===== config.mk =====
export PLATFORM = ihp-sg13g2
export DESIGN_NAME = id_stage_interlocked
export DESIGN_NICKNAME = d
export VERILOG_FILES = /design/src/rtl/id_stage_interlocked.sv
export SDC_FILE = /design/constraint.sdc
export NUM_CORES = 2
export LEC_CHECK = 0
export BUFFER_PORTS_ARGS = -buffer_cell sg13g2_buf_1
export CAP_MARGIN = 20
export CORE_MARGIN = 20
export CORE_UTILIZATION = 64
export DETAILED_ROUTE_END_ITERATION = 12
export GPL_ROUTABILITY_DRIVEN = 0
export MAX_ROUTING_LAYER = Metal4
export PLACE_DENSITY = 0.86
export SYNTH_ARGS = -nofsm -noshare
export SYNTH_HDL_FRONTEND = slang
export SYNTH_SLANG_ARGS = --single-unit

===== constraint.sdc =====
create_clock -name clk -period 6.1 [get_ports clk]
set_input_delay 1.22 -clock clk [delete_from_list [all_inputs] [get_ports clk]]
set_output_delay 1.22 -clock clk [all_outputs]
set_load 0.05 [all_outputs]

===== src/rtl/id_stage_interlocked.sv =====
// -----------------------------------------------------------------------------
// id_stage_interlocked
//   Decode stage: register file with write-through bypass, R/J/BEQ/BNE/ADDI/
//   LW/SW decoder, branch unit resolving in ID, load-use/branch hazard
//   interlock and an integrated ID/EX pipeline register.
//
// Optional feature macro: ID_PERF_COUNTERS_EN
//   defined   -> saturating stall-cycle and taken-redirect counters
//   undefined -> perf_* outputs tied to 0, no counter flops
//
// Ports
//   clk, reset          clock (rising), async active-low reset
//   in_valid            IF/ID holds a real instruction
//   inced_pc            PC+4 of the ID instruction
//   instruction         ID instruction word
//   ex_* _i / mem_* _i  EX / MEM control used for hazard checks + forwarding
//   alu_out_m           MEM ALU result, forwarded into the branch compare
//   reg_write_wb, write_reg_wb, write_data_reg   WB register write port
//   id_stall            comb: freeze PC and IF/ID
//   pc_src, jump_pc     comb: fetch redirect and its target
//   ex_*                registered ID/EX slot contents
//   perf_stall_cycles, perf_taken   performance counters
// -----------------------------------------------------------------------------
module id_stage_interlocked #(
  parameter int LEN_WORD          = 32, // must be >= 28
  parameter int LEN_REG_FILE_ADDR = 5,
  parameter int SIZE_REG_FILE     = 32, // must be <= 2**LEN_REG_FILE_ADDR
  parameter int LEN_OP_CODE       = 6
) (
  input  logic                         clk,
  input  logic                         reset,
  input  logic                         in_valid,
  input  logic [LEN_WORD-1:0]          inced_pc,
  input  logic [31:0]                  instruction,
  input  logic                         ex_reg_write_i,
  input  logic                         ex_mem_read_i,
  input  logic [LEN_REG_FILE_ADDR-1:0] ex_write_reg_i,
  input  logic                         mem_reg_write_i,
  input  logic                         mem_mem_read_i,
  input  logic [LEN_REG_FILE_ADDR-1:0] mem_write_reg_i,
  input  logic [LEN_WORD-1:0]          alu_out_m,
  input  logic                         reg_write_wb,
  input  logic [LEN_REG_FILE_ADDR-1:0] write_reg_wb,
  input  logic [LEN_WORD-1:0]          write_data_reg,
  output logic                         id_stall,
  output logic                         pc_src,
  output logic [LEN_WORD-1:0]          jump_pc,
  output logic                         ex_valid,
  output logic [LEN_WORD-1:0]          ex_read_data_1,
  output logic [LEN_WORD-1:0]          ex_read_data_2,
  output logic [LEN_WORD-1:0]          ex_extended_imm,
  output logic [LEN_REG_FILE_ADDR-1:0] ex_rs,
  output logic [LEN_REG_FILE_ADDR-1:0] ex_rt,
  output logic [LEN_REG_FILE_ADDR-1:0] ex_rd,
  output logic [2:0]                   ex_alu_op,
  output logic                         ex_reg_dst,
  output logic                         ex_alu_src,
  output logic                         ex_mem_read,
  output logic                         ex_mem_write,
  output logic                         ex_reg_write,
  output logic                         ex_mem_to_reg,
  output logic                         ex_illegal,
  output logic [31:0]                  perf_stall_cycles,
  output logic [31:0]                  perf_taken
);

  localparam int A = LEN_REG_FILE_ADDR;
  localparam int W = LEN_WORD;

  localparam logic [LEN_OP_CODE-1:0] OP_R    = LEN_OP_CODE'(6'h00);
  localparam logic [LEN_OP_CODE-1:0] OP_J    = LEN_OP_CODE'(6'h02);
  localparam logic [LEN_OP_CODE-1:0] OP_BEQ  = LEN_OP_CODE'(6'h04);
  localparam logic [LEN_OP_CODE-1:0] OP_BNE  = LEN_OP_CODE'(6'h05);
  localparam logic [LEN_OP_CODE-1:0] OP_ADDI = LEN_OP_CODE'(6'h08);
  localparam logic [LEN_OP_CODE-1:0] OP_LW   = LEN_OP_CODE'(6'h23);
  localparam logic [LEN_OP_CODE-1:0] OP_SW   = LEN_OP_CODE'(6'h2B);

  typedef enum logic {RUN, STALL} state_t;

  // ---------------------------------------------------------------------------
  // Instruction fields
  // ---------------------------------------------------------------------------
  logic [LEN_OP_CODE-1:0] opcode;
  logic [A-1:0]           rs, rt, rd;
  logic [W-1:0]           ext_imm;

  assign opcode  = instruction[31 -: LEN_OP_CODE];
  assign rs      = A'(instruction[25:21]);
  assign rt      = A'(instruction[20:16]);
  assign rd      = A'(instruction[15:11]);
  assign ext_imm = {{(W-16){instruction[15]}}, instruction[15:0]};

  // ---------------------------------------------------------------------------
  // Register file
  // ---------------------------------------------------------------------------
  logic [W-1:0] regs [SIZE_REG_FILE];
  logic [W-1:0] rd_data_1, rd_data_2;

  always_ff @(posedge clk or negedge reset) begin
    if (!reset) begin
      for (int i = 0; i < SIZE_REG_FILE; i++) regs[i] <= '0;
    end else if (reg_write_wb && write_reg_wb != '0 &&
                 32'(write_reg_wb) < SIZE_REG_FILE) begin
      regs[write_reg_wb] <= write_data_reg;
    end
  end

  // r0 and out-of-range addresses read zero; a same-cycle WB write to the
  // address is passed straight through so ID never sees a stale value.
  function automatic logic [W-1:0] rf_read(input logic [A-1:0] addr);
    logic [W-1:0] val;
    val = '0;
    if (addr != '0 && 32'(addr) < SIZE_REG_FILE) begin
      if (reg_write_wb && write_reg_wb == addr) val = write_data_reg;
      else                                      val = regs[addr];
    end
    return val;
  endfunction

  always_comb begin
    rd_data_1 = rf_read(rs);
    rd_data_2 = rf_read(rt);
  end

  // ---------------------------------------------------------------------------
  // Decode
  // ---------------------------------------------------------------------------
  logic [2:0] alu_op;
  logic       reg_dst, alu_src, mem_read, mem_write, reg_write, mem_to_reg;
  logic       illegal, use_rs, use_rt, is_beq, is_bne, is_j;

  always_comb begin
    alu_op     = 3'b000;
    reg_dst    = 1'b0;
    alu_src    = 1'b0;
    mem_read   = 1'b0;
    mem_write  = 1'b0;
    reg_write  = 1'b0;
    mem_to_reg = 1'b0;
    illegal    = 1'b0;
    use_rs     = 1'b0;
    use_rt     = 1'b0;
    is_beq     = 1'b0;
    is_bne     = 1'b0;
    is_j       = 1'b0;
    case (opcode)
      OP_R: begin
        alu_op = 3'b010; reg_dst = 1'b1; reg_write = 1'b1;
        use_rs = 1'b1;   use_rt  = 1'b1;
      end
      OP_LW: begin
        alu_op = 3'b000; alu_src = 1'b1; mem_read = 1'b1;
        reg_write = 1'b1; mem_to_reg = 1'b1; use_rs = 1'b1;
      end
      OP_SW: begin
        alu_op = 3'b000; alu_src = 1'b1; mem_write = 1'b1;
        use_rs = 1'b1;   use_rt  = 1'b1;
      end
      OP_BEQ: begin
        alu_op = 3'b001; is_beq = 1'b1; use_rs = 1'b1; use_rt = 1'b1;
      end
      OP_BNE: begin
        alu_op = 3'b001; is_bne = 1'b1; use_rs = 1'b1; use_rt = 1'b1;
      end
      OP_ADDI: begin
        alu_op = 3'b011; alu_src = 1'b1; reg_write = 1'b1; use_rs = 1'b1;
      end
      OP_J:    is_j    = 1'b1;
      default: illegal = 1'b1;
    endcase
  end

  // ---------------------------------------------------------------------------
  // Hazard interlock
  // ---------------------------------------------------------------------------
  logic is_br;
  assign is_br = is_beq | is_bne;

  // A producer only matters if it targets a non-zero register this
  // instruction actually reads.
  function automatic logic hits(input logic [A-1:0] dst);
    return (use_rs && rs != '0 && dst == rs) ||
           (use_rt && rt != '0 && dst == rt);
  endfunction

  always_comb begin
    id_stall = in_valid &&
               ((ex_mem_read_i && hits(ex_write_reg_i)) ||
                (is_br && ex_reg_write_i && hits(ex_write_reg_i)) ||
                (is_br && mem_mem_read_i && hits(mem_write_reg_i)));
  end

  // ---------------------------------------------------------------------------
  // Branch unit
  // ---------------------------------------------------------------------------
  // A MEM-stage ALU result is ready to forward; a MEM-stage load is not
  // (that case has already stalled above).
  logic         fwd_a, fwd_b, br_eq;
  logic [W-1:0] cmp_a, cmp_b, br_target, j_target;

  assign fwd_a = mem_reg_write_i && !mem_mem_read_i &&
                 mem_write_reg_i != '0 && mem_write_reg_i == rs;
  assign fwd_b = mem_reg_write_i && !mem_mem_read_i &&
                 mem_write_reg_i != '0 && mem_write_reg_i == rt;
  assign cmp_a = fwd_a ? alu_out_m : rd_data_1;
  assign cmp_b = fwd_b ? alu_out_m : rd_data_2;
  assign br_eq = (cmp_a == cmp_b);

  always_comb begin
    br_target = inced_pc + (ext_imm << 2);
    // Region jump keeps the PC bits above the 28-bit jump field.
    j_target        = inced_pc;
    j_target[27:0]  = {instruction[25:0], 2'b00};
    jump_pc         = is_j ? j_target : br_target;
    pc_src          = in_valid && !id_stall &&
                      ((is_beq && br_eq) || (is_bne && !br_eq) || is_j);
  end

  // ---------------------------------------------------------------------------
  // RUN/STALL state
  // ---------------------------------------------------------------------------
  state_t state_q, state_d;

  always_ff @(posedge clk or negedge reset) begin
    if (!reset) state_q <= RUN;
    else        state_q <= state_d;
  end

  always_comb begin
    state_d = RUN;
    if (id_stall) state_d = STALL;
  end

  // The state is observational only; nothing in the datapath depends on it.
  logic unused_state;
  assign unused_state = ^state_q;

  // ---------------------------------------------------------------------------
  // ID/EX register: capture on issue, otherwise load a bubble. A taken
  // branch still issues (it writes nothing downstream).
  // ---------------------------------------------------------------------------
  logic issue;
  assign issue = in_valid && !id_stall;

  always_ff @(posedge clk or negedge reset) begin
    if (!reset) begin
      ex_valid        <= 1'b0;
      ex_read_data_1  <= '0;
      ex_read_data_2  <= '0;
      ex_extended_imm <= '0;
      ex_rs           <= '0;
      ex_rt           <= '0;
      ex_rd           <= '0;
      ex_alu_op       <= '0;
      ex_reg_dst      <= 1'b0;
      ex_alu_src      <= 1'b0;
      ex_mem_read     <= 1'b0;
      ex_mem_write    <= 1'b0;
      ex_reg_write    <= 1'b0;
      ex_mem_to_reg   <= 1'b0;
      ex_illegal      <= 1'b0;
    end else if (issue) begin
      ex_valid        <= 1'b1;
      ex_read_data_1  <= rd_data_1;
      ex_read_data_2  <= rd_data_2;
      ex_extended_imm <= ext_imm;
      ex_rs           <= rs;
      ex_rt           <= rt;
      ex_rd           <= rd;
      ex_alu_op       <= alu_op;
      ex_reg_dst      <= reg_dst;
      ex_alu_src      <= alu_src;
      ex_mem_read     <= mem_read;
      ex_mem_write    <= mem_write;
      ex_reg_write    <= reg_write;
      ex_mem_to_reg   <= mem_to_reg;
      ex_illegal      <= illegal;
    end else begin
      ex_valid        <= 1'b0;
      ex_read_data_1  <= '0;
      ex_read_data_2  <= '0;
      ex_extended_imm <= '0;
      ex_rs           <= '0;
      ex_rt           <= '0;
      ex_rd           <= '0;
      ex_alu_op       <= '0;
      ex_reg_dst      <= 1'b0;
      ex_alu_src      <= 1'b0;
      ex_mem_read     <= 1'b0;
      ex_mem_write    <= 1'b0;
      ex_reg_write    <= 1'b0;
      ex_mem_to_reg   <= 1'b0;
      ex_illegal      <= 1'b0;
    end
  end

  // ---------------------------------------------------------------------------
  // Performance counters (saturating)
  // ---------------------------------------------------------------------------
`ifdef ID_PERF_COUNTERS_EN
  logic [31:0] stall_cnt, taken_cnt;

  always_ff @(posedge clk or negedge reset) begin
    if (!reset) begin
      stall_cnt <= '0;
      taken_cnt <= '0;
    end else begin
      if (id_stall && stall_cnt != '1) stall_cnt <= stall_cnt + 32'd1;
      if (pc_src   && taken_cnt != '1) taken_cnt <= taken_cnt + 32'd1;
    end
  end

  assign perf_stall_cycles = stall_cnt;
  assign perf_taken        = taken_cnt;
`else
  assign perf_stall_cycles = '0;
  assign perf_taken        = '0;
`endif

endmodule

==> run summary <==
Drt via density: 8.95
Routed length on Metal3: 151000 um
Num CTS Buffers: 186
Max stage delay on crit path: 390 ps
Cells after Synth: 4979
Ports: 371
Crit path capture type: output port
Final setup violation count: 0
Status: finished, violations left
Die area: 0.214 sq mm
Share of cells above drive strength 1: 0.0559
Die Y-Extent: 463 um
Top-area cell type share of the netlist area: 0.468
Leak Pwr: 4360 nW
Initial antenna violation count: 3
Synth unique cells: 39
Leading area contributor after synthesis: dfrbpq_1
Number of DRC markers in iteration 0: 6160
CP top delay family: buffers and inverters
Yosys reg bits: 1091
Routed Metal4 length: 38500 um
DPL Wire Length: 236000 um
Req. time, crit path: 4880 ps
Starting Density: 0.646
Routed vias: 50900
WL/cell: 56.9 um
Worst-path clk slew: 30 ps
Crit path kind: primary input to output port
CTS resizes: 0
Placement Rows: 111
Global-route wire length before repair: 451000 um
Max-fanout violation count: 1
Largest register by flop count: regs
Metal2 Wirelength: 134000 um
CP Buf/Inv Count: 6
Synth-to-Final Area Change: 9.46%
Failing checks: fanout limit
Post-synthesis sequential area ratio: 0.468
TritonCTS clock tree: built
Peak VDD IR: 3.14 mV
Max Fclk: 0.165 GHz
Tcrit/Tclk final: 0.991
Cts hold-fix bufs: 0
Final hold viol count: 0
Clk_skew: 13.4 ps
DRC: 0
Post-CTS Setup Repair Bufs: 0
Clock Path Buffers: 4
Crit path time final: 6040 ps
Synth top area cells: dfrbpq_1, mux2_1, mux4_1
Post-layout net count: 5832
Synthesized area: 0.114 sq mm
GRT Overall Usage: 0.258
Antenna Nets Post-Route: 0
Core Util, Final: 0.707
Biggest regs: regs (992), ex_read_data_1 (32), ex_read_data_2 (32)
Drt total wl: 324000 um
P per Cell Area: 180 mW/mm^2
Unrepaired setup endpoints after global routing: no
TNS Setup: 0 ps
Core area: 0.177 sq mm
Die X-Extent: 463 um
CP dominant cell by count: buf_1
Slowest cell on the critical path: a221oi_1
Slew HR: 0.554
# Taps: 0
Clock Latency Late Sink: 420 ps
Critical Path AT: 4820 ps
Fill count: 6493
Max reg flops: 992
Synth warn: 1
Clock Sink Count: 1091
HP Class: flip-flop to flip-flop
CP cell instances: buf_1, buf_2, buf_1, buf_1, mux4_1, a22oi_1, nand2_1, a221oi_1, xor2_1, a21oi_1, nand3_1, nand4_1, buf_1, nor4_2, mux2_1, nand3b_1, buf_8
Pin count of the biggest net entering global routing: 17
H-Tree Depth: 5
Drt pass-1 iters: 6
Mapped Avg Cell Area: 23.0 sq um
Peak fanout along the critical path: 8
Max-Cap Viols: 0
# port buffers: 305
Vias in the first global route: 47900
Final Slew Violations: 0
Clock root buffer: buf_16
Startpoint Class: primary input
Worst slew pin tran: 1120 ps
GR Overflow Total: 0
==> power breakdown <==
group,internal [mW],switching (mW)
sequential,11.4,0.767
combinational,1.69,1.64
clock,4.67,2.34
==> layout by cell type, fill, tap and decap left out, types with 16 or more instances in the layout <==
cell / count
xnor2_1: 63
dfrbpq_1: 1091
a22oi_1: 125
nand3b_1: 28
nand2_1: 153
buf_16: 196
nor2b_1: 46
inv_1: 51
or2_1: 19
xor2_1: 42
and4_1: 16
a21o_1: 38
nand4_1: 21
a21oi_1: 91
buf_1: 1076
and2_1: 107
mux2_1: 1163
o21ai_1: 141
mux4_1: 450
nor4_1: 23
nand3_1: 75
nor3_1: 61
nand2b_1: 74
nor2_1: 206
buf_2: 91
tielo: 65
a221oi_1: 100
or3_1: 24
==> worst register-to-register path: stages (launching register included) <==
cell      delay, ps
dfrbpq_1        210
mux4_1          230
nor3_1           80
or4_1           230
nor4_1          590
nor2_1          270
nor2_1          130
==> Yosys cell counts <==
cell type	instances
nor4_1	23
dfrbpq_1	1091
mux4_1	450
nand3_1	75
inv_1	51
nor4_2	2
inv_2	3
or4_1	8
inv_4	1
or2_1	19
nand3b_1	28
a21oi_2	4
nand2_1	153
tielo	1
nand2b_1	74
nor2_1	206
or3_1	24
a21oi_1	91
nand4_1	21
a21o_1	38
and2_1	107
xor2_1	42
nor2b_1	46
buf_8	53
a221oi_1	100
and3_2	1
buf_4	115
a22oi_1	125
nor3_2	2
nor2_2	2
mux2_1	1163
o21ai_1	141
and3_1	14
buf_16	6
nor3_1	61
and4_1	16
xnor2_1	63
buf_1	458
buf_2	101
==> final timing paths <==
kind	from	end	slack, ps	cells past startpoint
setup / recovery	instruction[23]	pc_src	60	17
hold / removal	regs[787]	regs[787]	310	2
setup reg to reg	regs[766]	ex_read_data_2[30]	4220	6
hold reg to reg	regs[787]	regs[787]	310	2
max in group asynchronous	reset	regs[970]	3030	7
min in group asynchronous	reset	regs[74]	1520	1
==> metal layers <==
metal	track usage	share of wire	up-vias
Metal5	-	0	-
Metal4	0.0243	0.12	0
Metal3	0.309	0.47	4699
Metal2	0.428	0.41	25200
Metal1	-	-	21000
==> cell families after synthesis <==
| logic type | count (synthesis) | synth area share |
|---|---|---|
| other | 1 | 0.0000635 |
| multiplexers | 1613 | 0.335 |
| XOR/XNOR | 105 | 0.0133 |
| AND/OR/NAND/NOR | 882 | 0.0687 |
| flip-flops | 1091 | 0.468 |
| AO/OA/AOI/OAI | 499 | 0.0477 |
| buffers and inverters | 788 | 0.0678 |
==> through the flow <==
step | setup WS, ps | hold WS, ps | instances | total power [mW] | area [sq um]
after floorplan | 1540 | 271 | 5043 | 14.3 | 115000
after global placement | 333 | 283 | 5493 | 15.1 | 116000
after detailed placement | 353 | 288 | 5493 | 15.3 | 116000
after CTS | 211 | 300 | 5689 | 22.2 | 125000
after global routing | 37.9 | 325 | 5690 | 22.8 | 125000
final | 56.7 | 309 | 5690 | 22.5 | 125000
==> final cells by class <==
type	count	area, sq um	share of cell area
Sequential cell	1091	53400	0.427
Multi-Input combinational cell	3099	53100	0.424
Clock buffer	196	8890	0.0711
Timing Repair Buffer	1183	8890	0.0710
Tie cell	65	472	0.00377
Inverter	55	310	0.00248
Antenna cell	1	5.44	0.0000435
Power figures use the tool's default switching activity.
